$ cat src/rtl/bmp_pixel_packer_if.sv
// bmp_pixel_packer_if: SD byte stream into the packer and its frame-buffer write port out
interface bmp_pixel_packer_if;
    logic        sd_data_valid;
    logic [7:0]  sd_data;
    logic        write_req;
    logic        write_req_ack;
    logic        write_en;
    logic [31:0] write_data;
    modport master (
        input  sd_data_valid, sd_data, write_req_ack,
        output write_req, write_en, write_data
    );
    modport slave (
        output sd_data_valid, sd_data, write_req_ack,
        input  write_req, write_en, write_data
    );
endinterface

$ cat src/rtl/bmp_pixel_packer.sv
// bmp_pixel_packer: skips the BMP header and packs file bytes little-endian into 32-bit frame-buffer words
module bmp_pixel_packer #(
    parameter int HDR_BYTES   = 54,
    parameter int FRAME_WORDS = 307200
) (
    input  logic               clk,
    input  logic               rst_n,
    input  logic               start,
    bmp_pixel_packer_if.master bus,
    output logic               busy,
    output logic               frame_done,
    output logic               drop_err
);
    typedef enum logic [1:0] {IDLE, REQ, PACK, DONE} state_t;
    state_t      state_q, state_d;
    logic [7:0]  hdr_cnt_q, hdr_cnt_d;
    logic [23:0] word_cnt_q, word_cnt_d;
    logic [1:0]  byte_idx_q, byte_idx_d;
    logic [23:0] lanes_q, lanes_d;
    logic [31:0] write_data_q, write_data_d;
    logic        write_req_q, write_req_d;
    logic        write_en_q, write_en_d;
    logic        busy_q, busy_d;
    logic        frame_done_q, frame_done_d;
    logic        drop_err_q, drop_err_d;
    logic        active, hdr_done, pix;
    always_comb begin
        active       = state_q == REQ || state_q == PACK;
        hdr_done     = hdr_cnt_q == 8'(HDR_BYTES);
        pix          = active && bus.sd_data_valid && hdr_done;
        state_d      = state_q;
        hdr_cnt_d    = (active && bus.sd_data_valid && !hdr_done) ? hdr_cnt_q + 8'd1 : hdr_cnt_q;
        word_cnt_d   = word_cnt_q;
        byte_idx_d   = byte_idx_q;
        lanes_d      = lanes_q;
        write_data_d = write_data_q;
        write_req_d  = write_req_q;
        write_en_d   = 1'b0;
        drop_err_d   = drop_err_q;
        case (state_q)
            IDLE: if (start) begin
                state_d     = REQ;
                write_req_d = 1'b1;
                hdr_cnt_d   = '0;
                word_cnt_d  = '0;
                byte_idx_d  = '0;
                drop_err_d  = 1'b0;
            end
            REQ: begin
                // pixel bytes before the acknowledge have nowhere to go
                drop_err_d  = drop_err_q | pix;
                write_req_d = !bus.write_req_ack;
                state_d     = bus.write_req_ack ? PACK : REQ;
            end
            PACK: if (pix) begin
                lanes_d    = {bus.sd_data, lanes_q[23:8]};
                byte_idx_d = byte_idx_q + 2'd1;
                if (byte_idx_q == 2'd3) begin
                    write_en_d   = 1'b1;
                    write_data_d = {bus.sd_data, lanes_q};
                    word_cnt_d   = word_cnt_q + 24'd1;
                    state_d      = (word_cnt_d == 24'(FRAME_WORDS)) ? DONE : PACK;
                end
            end
            default: state_d = IDLE;
        endcase
        busy_d       = state_d != IDLE;
        frame_done_d = state_q == DONE;
    end
    always_ff @(posedge clk or negedge rst_n) begin
        if (!rst_n) begin
            state_q      <= IDLE;
            hdr_cnt_q    <= '0;
            word_cnt_q   <= '0;
            byte_idx_q   <= '0;
            lanes_q      <= '0;
            write_data_q <= '0;
            write_req_q  <= 1'b0;
            write_en_q   <= 1'b0;
            busy_q       <= 1'b0;
            frame_done_q <= 1'b0;
            drop_err_q   <= 1'b0;
        end else begin
            state_q      <= state_d;
            hdr_cnt_q    <= hdr_cnt_d;
            word_cnt_q   <= word_cnt_d;
            byte_idx_q   <= byte_idx_d;
            lanes_q      <= lanes_d;
            write_data_q <= write_data_d;
            write_req_q  <= write_req_d;
            write_en_q   <= write_en_d;
            busy_q       <= busy_d;
            frame_done_q <= frame_done_d;
            drop_err_q   <= drop_err_d;
        end
    end
    assign bus.write_req  = write_req_q;
    assign bus.write_en   = write_en_q;
    assign bus.write_data = write_data_q;
    assign busy           = busy_q;
    assign frame_done     = frame_done_q;
    assign drop_err       = drop_err_q;
endmodule

$ cat src/flat_wrapper.sv
// flat-port wrapper written by rule: the top's interface ports become plain ports
module bmp_pixel_packer_flat 
#(
    parameter int HDR_BYTES   = 54,
    parameter int FRAME_WORDS = 307200
)
  (clk, rst_n, start, busy, frame_done, drop_err, bus_sd_data_valid, bus_sd_data, bus_write_req_ack, bus_write_req, bus_write_en, bus_write_data);
  bmp_pixel_packer_if bus_i ();
  input  logic clk;
  input  logic rst_n;
  input  logic start;
  output logic busy;
  output logic frame_done;
  output logic drop_err;
  input wire logic [$bits(bus_i.sd_data_valid)-1:0] bus_sd_data_valid;
  input wire logic [$bits(bus_i.sd_data)-1:0] bus_sd_data;
  input wire logic [$bits(bus_i.write_req_ack)-1:0] bus_write_req_ack;
  output wire logic [$bits(bus_i.write_req)-1:0] bus_write_req;
  output wire logic [$bits(bus_i.write_en)-1:0] bus_write_en;
  output wire logic [$bits(bus_i.write_data)-1:0] bus_write_data;
  assign bus_i.sd_data_valid = bus_sd_data_valid;
  assign bus_i.sd_data = bus_sd_data;
  assign bus_i.write_req_ack = bus_write_req_ack;
  assign bus_write_req = bus_i.write_req;
  assign bus_write_en = bus_i.write_en;
  assign bus_write_data = bus_i.write_data;
  bmp_pixel_packer #(.HDR_BYTES(HDR_BYTES), .FRAME_WORDS(FRAME_WORDS)) u_core (.clk(clk), .rst_n(rst_n), .start(start), .bus(bus_i), .busy(busy), .frame_done(frame_done), .drop_err(drop_err));
endmodule
$ cat config.mk
export PLATFORM = ihp-sg13g2
export DESIGN_NAME = bmp_pixel_packer_flat
export DESIGN_NICKNAME = d
export VERILOG_FILES = /design/src/rtl/bmp_pixel_packer_if.sv /design/src/rtl/bmp_pixel_packer.sv /design/src/flat_wrapper.sv
export SDC_FILE = /design/constraint.sdc
export NUM_CORES = 1
export LEC_CHECK = 0
export BUFFER_PORTS_ARGS = -buffer_cell sg13g2_buf_4
export CAP_MARGIN = 10
export CORE_ASPECT_RATIO = 2
export CORE_MARGIN = 25
export CORE_UTILIZATION = 53
export CTS_BUF_LIST = sg13g2_buf_4
export CTS_CLUSTER_SIZE = 7
export DETAILED_ROUTE_END_ITERATION = 10
export HOLD_SLACK_MARGIN = 0.05
export PLACE_DENSITY = 0.86
export SLEW_MARGIN = 25
export SYNTH_ARGS = -nofsm -noshare
export SYNTH_HDL_FRONTEND = slang
export SYNTH_SLANG_ARGS = --single-unit
$ cat constraint.sdc
create_clock -name clk -period 1.4 [get_ports clk]
set_input_delay 0.35 -clock clk [delete_from_list [all_inputs] [get_ports clk]]
set_output_delay 0.35 -clock clk [all_outputs]
set_load 0.005 [all_outputs]
==> metrics.md, run 1 <==
| Metric | Value |
|---|---|
| LEAKAGE | `~370 nW` |
| Final min period | `around 1.4 ns` |
| Mapped Area | `around 0.0078 mm^2` |
| Post-DR vias/cell | `approximately 6.6` |
| Wire length on Metal4 | `1020 um` |
| DRC Markers | `0` |
| Setup_tns | `0 ns` |
| Arrival time worst endpoint | `about 1.6 ns` |
| Commonest non-fill, non-tap cells in the layout | `dfrbpq_1, buf_4, mux2_1, buf_1, o21ai_1` |
| Status | `complete, but fails checks` |
| Die Ht | `222 um` |
| P per Cell Area | `a little under 600 mW/mm^2` |
| Metal3 Wirelength | `5120 um` |
| Number of max-fanout violations in the final report | `1` |
| Final Non-Filler Cells | `between 400 and 500` |
| Multi-input gate area | `between 0.002 and 0.003 mm^2` |
| HPWL Detailed | `around 11000 um` |
| N_diodes | `0` |
| CTS H-tree depth | `4` |
| Final period util | `0.988` |
| Worst hold path cell count | `2` |
| Clock Root Buffer | `buf_4` |
| Post-place instance area | `around 0.0089 mm^2` |
| F_max | `about 720 MHz` |
| Die width | `136 um` |
| Total GRT Usage | `0.0643` |
| Fin Clk Skew | `~0.0078 ns` |
| Post-synthesis sequential area ratio | `0.610` |
| R2R cell count | `7` |
| Required time of the critical path | `1.57 ns` |
| Top-level I/O count | `50` |
| Layout net count | `between 400 and 500` |
| Yosys reg bits | `97` |
| Clock sink count | `just under 100` |
| Global-route wire length before repair | `between 20000 and 25000 um` |
| Max-cap violation count | `0` |
| Die ar. | `around 0.03 mm^2` |
| Area Overhead vs Synth | `19.7%` |
| Worst vdd ir | `between 0.006 and 0.007 V` |
| CTS tree | `done` |
| Initial core utilization | `0.552` |
| # setup viols final | `0` |
| Clock transition at path regs | `~0.050 ns` |
| Final Power | `roughly 0.0055 W` |
| Routed via count | `3240` |
| Initial DRC Count | `approximately 290` |
| Fillers | `just over 600` |
| Final instance area | `around 0.0093 mm^2` |
| Initial DRT Pass Iterations | `4` |
| Core area | `between 0.01 and 0.015 mm^2` |
| GP Congestion | `between 0.5 and 0.6` |
| Ratio of cells with drive above 1 in the final layout | `0.202` |
| Violated checks | `fanout limit` |
| Number of I/O port buffers | `approximately 50` |
| Hold Vio Cnt, Final | `0` |
| Setup crit end kind | `register` |
| Clock Latency Late Sink | `a little under 0.3 ns` |
| Pin count of the biggest net entering global routing | `17` |
| HP Class | `in -> reg` |
| Metal2 wire length | `around 7500 um` |
| Drt wl/cell | `27.8 um` |
| Initial antenna violation count | `0` |
| Syn_nets | `378` |
| Total CTS buffers | `17` |
| Unique cell type count in the Yosys netlist | `26` |
| Placed insts | `452` |
| CP Launch Type | `register` |
| Site row count | `44` |
| Syn. warnings | `1` |
| Post-DRT Antenna Nets | `0` |
| Crit-path max FO | `4` |
| Max clock buf depth | `2` |
| Reg area | `between 0.004 and 0.005 mm^2` |
| Post-synthesis cell count | `~370` |
| Avg Synthesized Cell Area | `between 20 and 25 um^2` |
| Slew at the pin with the worst max-slew slack | `0.245 ns` |
| Tap cells | `0` |
| Most common cell after layout, fill and taps aside | `dfrbpq_1` |
| Final WL | `roughly 14000 um` |
| Vias in the first global route | `approximately 3200` |
| Gr ovfl total | `0` |
| Final Slew Violations | `0` |
| Crit path kind | `reg -> reg` |
| Max_slew headroom | `0.902` |
## path summary, 6_finish.rpt
kind | slack, ns | endpoint | startpoint
worst max-delay path | 0.02 | u_core.word_cnt_q[20]$_DFFE_PN0P_ | u_core.hdr_cnt_q[0]$_DFF_PN0_
worst min-delay path | 0.25 | u_core.bus.write_data[26]$_DFFE_PN0P_ | bus_sd_data[2]
worst max register to register | 0.02 | u_core.word_cnt_q[20]$_DFFE_PN0P_ | u_core.hdr_cnt_q[0]$_DFF_PN0_
worst min register to register | 0.32 | u_core.bus.write_data[2]$_DFFE_PN0P_ | u_core.lanes_q[2]$_DFFE_PN0P_
max in group asynchronous | 0.69 | u_core.hdr_cnt_q[5]$_DFF_PN0_ | rst_n
min in group asynchronous | 0.40 | u_core.bus.write_data[5]$_DFFE_PN0P_ | rst_n
## synth_stat cells, drive strengths merged
cell    count  share of area
and2        3         0.0035
dfrbpq     97           0.61
nand2b      2         0.0023
o21ai      34          0.040
buf        16          0.016
a21oi      13          0.015
nor2b       1         0.0012
xnor2       2         0.0037
or2         4         0.0051
nor3        9          0.010
or4         5         0.0098
nand3      24          0.028
nand4      12          0.017
inv        12         0.0084
nor4       10          0.017
xor2        7          0.013
nand3b      1         0.0016
mux2       60           0.14
nor2       24          0.022
and3        6         0.0098
a21o        8          0.013
nand2      15          0.014
## critical path, stage by stage, from the launching register on
cell and delay (ns):
dfrbpq_1 0.19, or4_2 0.26, or2_2 0.17, nor4_2 0.10, buf_2 0.14, buf_1 0.09
nand4_1 0.14, mux2_1 0.17
## layer usage
| layer | vias up | share of wire | GRT usage |
|---|---|---|---|
| Metal1 | 1628 | - | - |
| Metal2 | 1480 | 0.55 | 0.180 |
| Metal3 | 132 | 0.38 | 0.0856 |
| Metal4 | 0 | 0.075 | 0.00153 |
| Metal5 | - | 0 | 0 |
## report_power, final
group	internal [W]	switching [W]
Clock	0.000476	0.000596
Combinational	0.000204	0.000308
Sequential	0.00386	0.0000554
Total	0.00454	0.000959
## flip-flops by register name (all words and copies together), names as in the netlist
signal / cells
u_core.bus.write_data: 32
u_core.bus.write_en: 1
u_core.bus.write_req: 1
u_core.busy: 1
u_core.byte_idx_q: 2
u_core.drop_err: 1
u_core.frame_done: 1
u_core.hdr_cnt_q: 8
u_core.lanes_q: 24
u_core.state_q: 2
u_core.word_cnt_q: 24
## kinds of logic (layout without fill, tap and decap cells)
| logic type | count (synthesis) | after routing | share of synthesized area |
|---|---|---|---|
| compound gates | 55 | 55 | 0.0677 |
| simple gates | 116 | 116 | 0.142 |
| flops | 97 | 97 | 0.610 |
| buf+inv | 28 | 153 | 0.0247 |
| mux | 60 | 60 | 0.140 |
| xor+xnor | 9 | 9 | 0.0168 |
## cell type report
| cell class | count | share of cell area |
|---|---|---|
| clock buffer | 17 | 0.0265 |
| clock inverter | 15 | 0.00875 |
| inverter | 12 | 0.00700 |
| multi-input combinational | 240 | 0.309 |
| sequential | 97 | 0.510 |
| timing repair buffer | 109 | 0.139 |
## stage by stage
step	hold slack, ns	utilization	setup WS, ns
after floorplan	0.281	-	0.0912
after global placement	0.294	0.628	0.0161
after detailed placement	0.303	0.628	-0.0111
after CTS	0.232	0.653	0.0129
after global routing	0.207	0.660	-0.0263
final	0.253	0.660	0.0162
## what timing repair did
action,in CTS,in global routing
endpoints found under the hold margin,0,0
hold buffers,0,0
resized for setup,1,7
setup endpoints to repair,3,42
setup buffers,1,5
pin swaps,1,6
gates cloned,0,0
(Power assumes the default switching activity.)
==> run 2: changes to the inputs <==
CTS_CLUSTER_SIZE = not set   (was 7)
SETUP_SLACK_MARGIN = 0.1   (was not set)
==> metrics.md, run 2 (synthesis gave the netlist of run 1 again) <==
| Metric | Value |
|---|---|
| Hold path startpoint | `bus_sd_data[1]` |
| Core area | `0.0141 mm^2 (unchanged)` |
| Worst-case hold path end point | `u_core.bus.write_data[25]$_DFFE_PN0P_` |
| CP Launch Type | `register` |
| Reg2reg end | `u_core.word_cnt_q[20]$_DFFE_PN0P_` |
| CTS H-tree depth | `4 (unchanged)` |
| N_diodes | `0 (unchanged)` |
| Reg2reg setup slack | `0.02 ns (about the same)` |
| Fillers | `575 (-7.0%)` |
| Setup crit end kind | `register` |
| Die Ht | `222 um (unchanged)` |
| Max_slew headroom | `0.883 (-0.0197)` |
| Clock sink count | `97 (unchanged)` |
| Drt wl/cell | `29.5 um (+6.1%)` |
| HP Class | `in -> reg` |
| Clock transition at path regs | `0.05 ns (about the same)` |
| GP Congestion | `0.542 (about the same)` |
| Total CTS buffers | `17 (unchanged)` |
| Clock Root Buffer | `buf_4` |
| Initial DRC Count | `256 (-11%)` |
| Worst vdd ir | `0.00550 V (-19%)` |
| Final worst slack | `0.0221 ns (+0.00595 ns)` |
| R2R cell count | `7 (unchanged)` |
| LEAKAGE | `355 nW (-3.2%)` |
| Total GRT Usage | `0.0660 (+0.00173)` |
| Hold Vio Cnt, Final | `0 (unchanged)` |
| Die width | `136 um (unchanged)` |
| RSZ-0062 raised after global routing | `true` |
| Final Slew Violations | `0 (unchanged)` |
| Fin Clk Skew | `0.00708 ns (-0.000673 ns)` |
| HPWL Detailed | `11000 um (+4.5%)` |
| Number of max-fanout violations in the final report | `1 (unchanged)` |
| Final WL | `15000 um (+10%)` |
| Initial antenna violation count | `0 (unchanged)` |
| Slew at the pin with the worst max-slew slack | `0.294 ns (+0.0495 ns)` |
| Crit-path max FO | `4 (unchanged)` |
| Min Hold Slack | `0.247 ns (-0.00654 ns)` |
| # setup viols final | `0 (unchanged)` |
| Final min period | `1.38 ns (-0.00595 ns)` |
| Area Overhead vs Synth | `25.1%` |
| Arrival time worst endpoint | `1.56 ns (about the same)` |
| Status | `complete, but fails checks` |
| Clock Latency Late Sink | `0.30 ns (about the same)` |
| Final period util | `0.984 (-0.00425)` |
| Gr ovfl total | `0 (unchanged)` |
| Crit path kind | `reg -> reg` |
| Top-level I/O count | `50 (unchanged)` |
| Commonest non-fill, non-tap cells in the layout | `dfrbpq_1, buf_4, mux2_1, buf_1, o21ai_1` |
| DP Worst Slack | `0.00868 ns (+0.0198 ns)` |
| Post-DRT Antenna Nets | `0 (unchanged)` |
| Ratio of cells with drive above 1 in the final layout | `0.251 (+0.0494)` |
| Hold buffers post-CTS | `0 (unchanged)` |
| Layout net count | `509 (+3.9%)` |
| Max clock buf depth | `2 (unchanged)` |
| Most common cell after layout, fill and taps aside | `dfrbpq_1` |
| Max-cap violation count | `0 (unchanged)` |
| Initial core utilization | `0.552 (unchanged)` |
| Vias in the first global route | `3222 (+1.6%)` |
| Routed via count | `3376 (+4.2%)` |
| P per Cell Area | `571 mW/mm^2 (-3.2%)` |
| Pin count of the biggest net entering global routing | `17 (unchanged)` |
| Global-route wire length before repair | `21800 um (+2.8%)` |
| Initial DRT Pass Iterations | `4 (unchanged)` |
| DRC Markers | `0 (unchanged)` |
| Tap cells | `0 (unchanged)` |
| F_max | `726 MHz (+0.43%)` |
| Site row count | `44 (unchanged)` |
| Violated checks | `fanout limit` |
| Required time of the critical path | `1.58 ns (about the same)` |
| Worst reg2reg path startpoint | `u_core.hdr_cnt_q[7]$_DFF_PN0_` |
| Worst hold path cell count | `2 (unchanged)` |
| CTS tree | `done` |
| Largest register FFs | `32 (unchanged)` |
| Number of I/O port buffers | `49 (unchanged)` |
| Post-DR vias/cell | `6.63 (+0.31%)` |
| Die ar. | `0.0301 mm^2 (unchanged)` |
[run 2: area by class of cell]
class | count | area (um^2) | area share
multi-input cells | 240 | 2930 | 0.301
repair buffers | 128 | 1650 | 0.169
clock inverters | 15 | 81.6 | 0.00837
flip-flops and latches | 97 | 4780 | 0.490
inverters | 12 | 65.3 | 0.00670
clock buffers | 17 | 247 | 0.0253
[run 2: where the power goes]
| part | total [W] | internal, W | switching, W |
|---|---|---|---|
| combinational | 0.000566 | 0.000242 | 0.000324 |
| clock | 0.00107 | 0.000476 | 0.000594 |
| sequential | 0.00393 | 0.00387 | 0.0000605 |
| total | 0.00556 | 0.00458 | 0.000979 |
[run 2: how the worst max path moves through the flow]
stage | startpoint | to | slack [ns] | depth (start not counted)
after detailed placement | u_core.hdr_cnt_q[0]$_DFF_PN0_ | u_core.word_cnt_q[7]$_DFFE_PN0P_ | 0.009 | 8
after floorplan | u_core.hdr_cnt_q[3]$_DFF_PN0_ | u_core.word_cnt_q[20]$_DFFE_PN0P_ | 0.10 | 5
after CTS | u_core.hdr_cnt_q[3]$_DFF_PN0_ | u_core.bus.write_data[1]$_DFFE_PN0P_ | 0.10 | 7
final | u_core.hdr_cnt_q[7]$_DFF_PN0_ | u_core.word_cnt_q[20]$_DFFE_PN0P_ | 0.02 | 7
after global routing | u_core.hdr_cnt_q[7]$_DFF_PN0_ | u_core.word_cnt_q[20]$_DFFE_PN0P_ | -0.04 | 7
after global placement | bus_sd_data_valid | u_core.word_cnt_q[2]$_DFFE_PN0P_ | 0.05 | 7
[run 2: per-layer routing]
layer,vias up,wire length (um),global-route usage
Metal1,1671,-,-
Metal2,1535,8740,0.187
Metal3,170,5170,0.0832
Metal4,0,1080,0.00552
Metal5,-,0,0
[run 2: per-stage QoR]
| stage | area [um^2] | setup TNS, ns | util | cells | power, W |
|---|---|---|---|---|---|
| 2_1_floorplan | 7800 | 0 | - | 365 | 0.00423 |
| 3_3_place_gp | 8940 | 0 | 0.633 | 453 | 0.00444 |
| 3_5_place_dp | 8940 | 0 | 0.633 | 453 | 0.00447 |
| 4_1_cts | 9400 | 0 | 0.665 | 495 | 0.00552 |
| 5_1_grt | 9750 | -0.0356 | 0.690 | 509 | 0.00574 |
| 6_report | 9750 | 0 | 0.690 | 509 | 0.00556 |
[run 2: what timing repair did]
item,CTS,global route
setup buffers,10,14
pin swaps,7,10
gates resized for setup,9,35
endpoints found under the setup margin,64,69
[run 2: critical path, stage by stage, from the launching register on]
cell and delay [ns]:
dfrbpq_2 0.19, or4_2 0.26, or2_2 0.18, nor4_2 0.11, buf_2 0.15, buf_1 0.09, nand4_1 0.13, mux2_1 0.16
==> run 3: changes to the inputs <==
ABC_AREA = 1   (was not set)
SETUP_SLACK_MARGIN = 0.2   (was 0.1)
TNS_END_PERCENT = 50   (was not set)
==> metrics.md, run 3 <==
| Metric | Value |
|---|---|
| Largest register FFs | `32 (unchanged)` |
| Layout net count | `658 (+29%)` |
| Fin Clk Skew | `0.0131 ns (+0.00599 ns)` |
| Worst path bufs/invs | `3 (+1)` |
| P per Cell Area | `532 mW/mm^2 (-6.8%)` |
| Largest family of logic cells by synthesized area | `simple AND/OR/NAND/NOR gates` |
| Most common cell after layout, fill and taps aside | `dfrbpq_1` |
| Yosys reg bits | `97 (unchanged)` |
| Initial antenna violation count | `0 (unchanged)` |
| Area Overhead vs Synth | `44.8%` |
| Area contributors post-synth | `dfrbpq_1, nand2_1, nor2_1` |
| Final Power | `0.00586 W (+5.2%)` |
| Clock Latency Late Sink | `0.30 ns (about the same)` |
| Avg Synthesized Cell Area | `17.0 um^2 (-20%)` |
| Final worst slack | `-0.526 ns (-0.548 ns)` |
| Post-synth top area cell | `dfrbpq_1` |
| Final Non-Filler Cells | `658 (+29%)` |
| Post-DR vias/cell | `6.85 (+3.3%)` |
| Post-synthesis cell count | `446 (+22%)` |
| Register share of total power | `0.675 (-0.031)` |
| Most used cell, CP | `nor2_2` |
| Post-synthesis mux area share | `0.0191 (-0.121)` |
| Initial DRT Pass Iterations | `5 (+1)` |
| Tap cells | `0 (unchanged)` |
| Max_slew headroom | `0.879 (-0.00355)` |
| Syn. warnings | `1 (unchanged)` |
| Most frequent cells after synthesis | `dfrbpq_1, inv_1, nand2_1, nor2_1, o21ai_1` |
| Logic pwr share | `0.126 (+0.024)` |
| LEAKAGE | `307 nW (-14%)` |
| Post-DRT Antenna Nets | `0 (unchanged)` |
| Violated checks | `fanout limit, setup timing` |
| Crit path kind | `reg -> reg` |
| Crit-path max FO | `3 (-1)` |
| Net Sw Frac | `0.201 (+0.0252)` |
| HP Class | `in -> reg` |
| Status | `complete, but fails checks` |
| CP Launch Type | `register` |
| Top-level I/O count | `50 (unchanged)` |
| Slew at the pin with the worst max-slew slack | `0.303 ns (+0.00890 ns)` |
| Initial DRC Count | `331 (+29%)` |
| Die Ht | `219 um (-0.96%)` |
| Initial core utilization | `0.544 (-0.00746)` |
| Worst vdd ir | `0.00578 V (+5.0%)` |
| Final period util | `1.38 (+0.392)` |
| Compound-Gate Fraction of Synth Area | `0.101 (+0.0337)` |
| Max clock buf depth | `2 (unchanged)` |
| Post-synthesis sequential area ratio | `0.625 (+0.0154)` |
| Clock network power share | `0.200 (+0.008)` |
| Syn_nets | `459 (+21%)` |
| Ratio of cells with drive above 1 in the final layout | `0.391 (+0.139)` |
| Clock sink count | `97 (unchanged)` |
| Die width | `135 um (-0.78%)` |
| Total GRT Usage | `0.0932 (+0.0272)` |
| Core area | `0.0140 mm^2 (-1.1%)` |
| Most frequent cell after synthesis | `dfrbpq_1` |
| Clock Root Buffer | `buf_4` |
| Int Pwr | `0.00468 W (+2.0%)` |
| Hold buffers post-CTS | `0 (unchanged)` |
| N_diodes | `0 (unchanged)` |
| Placed insts | `583 (+29%)` |
| Clock transition at path regs | `0.06 ns (about the same)` |
| Drt wl/cell | `34.3 um (+17%)` |
| Final min period | `1.93 ns (+0.548 ns)` |
| Global-route wire length before repair | `29900 um (+37%)` |
| Final Slew Violations | `0 (unchanged)` |
| Total CTS buffers | `17 (unchanged)` |
| Gr ovfl total | `0 (unchanged)` |
| Crit-path max cell delay | `0.20 ns (-0.06 ns)` |
| Arrival time worst endpoint | `2.10 ns (+0.54 ns)` |
| F_max | `519 MHz (-28%)` |
| Psw | `0.00118 W (+20%)` |
| Fillers | `437 (-24%)` |
| Synth top area share | `0.625 (+0.0154)` |
| Final WL | `22600 um (+51%)` |
| Mapped Area | `0.00760 mm^2 (-2.5%)` |
| Unique cell type count in the Yosys netlist | `22 (-15%)` |
| # setup viols final | `42 (+42)` |
| Required time of the critical path | `1.58 ns (about the same)` |
| GP Congestion | `0.504 (-7.0%)` |
| HPWL Detailed | `11500 um (+4.1%)` |
| CTS tree | `done` |
| Max-cap violation count | `0 (unchanged)` |
| Setup crit end kind | `register` |
| Routed via count | `4508 (+34%)` |
| Number of I/O port buffers | `49 (unchanged)` |
| CTS H-tree depth | `4 (unchanged)` |
| Number of max-fanout violations in the final report | `1 (unchanged)` |
| RSZ-0062 raised after global routing | `true` |
| Worst path top cell family by delay | `simple AND/OR/NAND/NOR gates` |
| Commonest non-fill, non-tap cells in the layout | `dfrbpq_1, buf_1, inv_1, buf_4, nor2_2` |
| Hold Vio Cnt, Final | `0 (unchanged)` |
| Pin count of the biggest net entering global routing | `17 (unchanged)` |
| Crit-path cells | `nand2_2, nor3_2, nand3_1, nor3_2, nand3_1, buf_1, nor2_2, nand3_1, buf_1, nor2_2, buf_2, nor2_2, nor2_2, nor2_2, nand2_2, nor2_2, nand2_2, nand3_1` |
| Die ar. | `0.0295 mm^2 (-1.7%)` |
| DRC Markers | `0 (unchanged)` |
| Vias in the first global route | `4015 (+25%)` |
| Worst path slowest cell | `dfrbpq_2` |
| Simple-gate portion of the synthesized area | `0.184 (+0.0425)` |
| Final core utilization | `0.788 (+0.0980)` |
| Synth Flop Type | `dfrbpq_1` |
| Post-synthesis share of cell area spent on xor and xnor gates | `0.00955 (-0.00721)` |
| Site row count | `44 (unchanged)` |
## run 3: cells by family (layout without fill, tap and decap cells)
family / Yosys count / in the layout
compound gates: 84 / 84
simple gates: 172 / 172
buf+inv: 80 / 292
mux: 8 / 8
flops: 97 / 97
xor+xnor: 5 / 5
## run 3: metrics by stage
stage	hold slack [ns]	worst slack, ns	TNS (ns)	instance area [um^2]
after floorplan	0.262	-0.267	-1.37	7960
after global placement	0.274	-0.209	-3.19	9240
after detailed placement	0.283	-0.273	-5.43	9240
after CTS	0.215	-0.272	-2.37	10500
after global routing	0.207	-0.693	-12.92	11000
final	0.241	-0.526	-7.22	11000
## run 3: final cells by class
class,count,area (um^2),area share
flip-flops and latches,97,4760,0.432
multi-input cells,269,2880,0.262
repair buffers,195,2660,0.241
clock inverters,15,81.6,0.00741
inverters,65,383,0.0348
clock buffers,17,247,0.0224
## run 3: power groups by stage
stage / clock network, W / logic (W) / registers [W]
final: 0.00117 / 0.000735 / 0.00395
after detailed placement: 0 / 0.000585 / 0.00399
after global routing: 0.00127 / 0.000777 / 0.00395
after floorplan: 0 / 0.000278 / 0.00399
after global placement: 0 / 0.000555 / 0.00399
after CTS: 0.00111 / 0.000621 / 0.00395
## run 3: final timing paths
kind	to	from	slack [ns]	cells past startpoint
setup / recovery	u_core.state_q[0]$_DFF_PN0_	u_core.word_cnt_q[0]$_DFFE_PN0P_	-0.53	18
hold / removal	u_core.bus.write_req$_DFFE_PN0P_	bus_write_req_ack	0.24	2
setup reg to reg	u_core.state_q[0]$_DFF_PN0_	u_core.word_cnt_q[0]$_DFFE_PN0P_	-0.53	18
hold reg to reg	u_core.lanes_q[1]$_DFFE_PN0P_	u_core.lanes_q[1]$_DFFE_PN0P_	0.31	2
max in group asynchronous	u_core.lanes_q[15]$_DFFE_PN0P_	rst_n	0.69	3
min in group asynchronous	u_core.word_cnt_q[18]$_DFFE_PN0P_	rst_n	0.26	1
## run 3: routing by layer
layer | routed length [um] | GRT usage
Metal4 | 3450 | 0.0178
Metal3 | 7780 | 0.110
Metal5 | 31 | 0
Metal2 | 11300 | 0.263
## run 3: repair_timing
item / 4_1_cts / 5_1_grt
pin swaps: 23 / 29
setup endpoints to repair: 87 / 93
gates resized for setup: 126 / 51
setup buffers: 19 / 24
endpoints found under the hold margin: 0 / 0
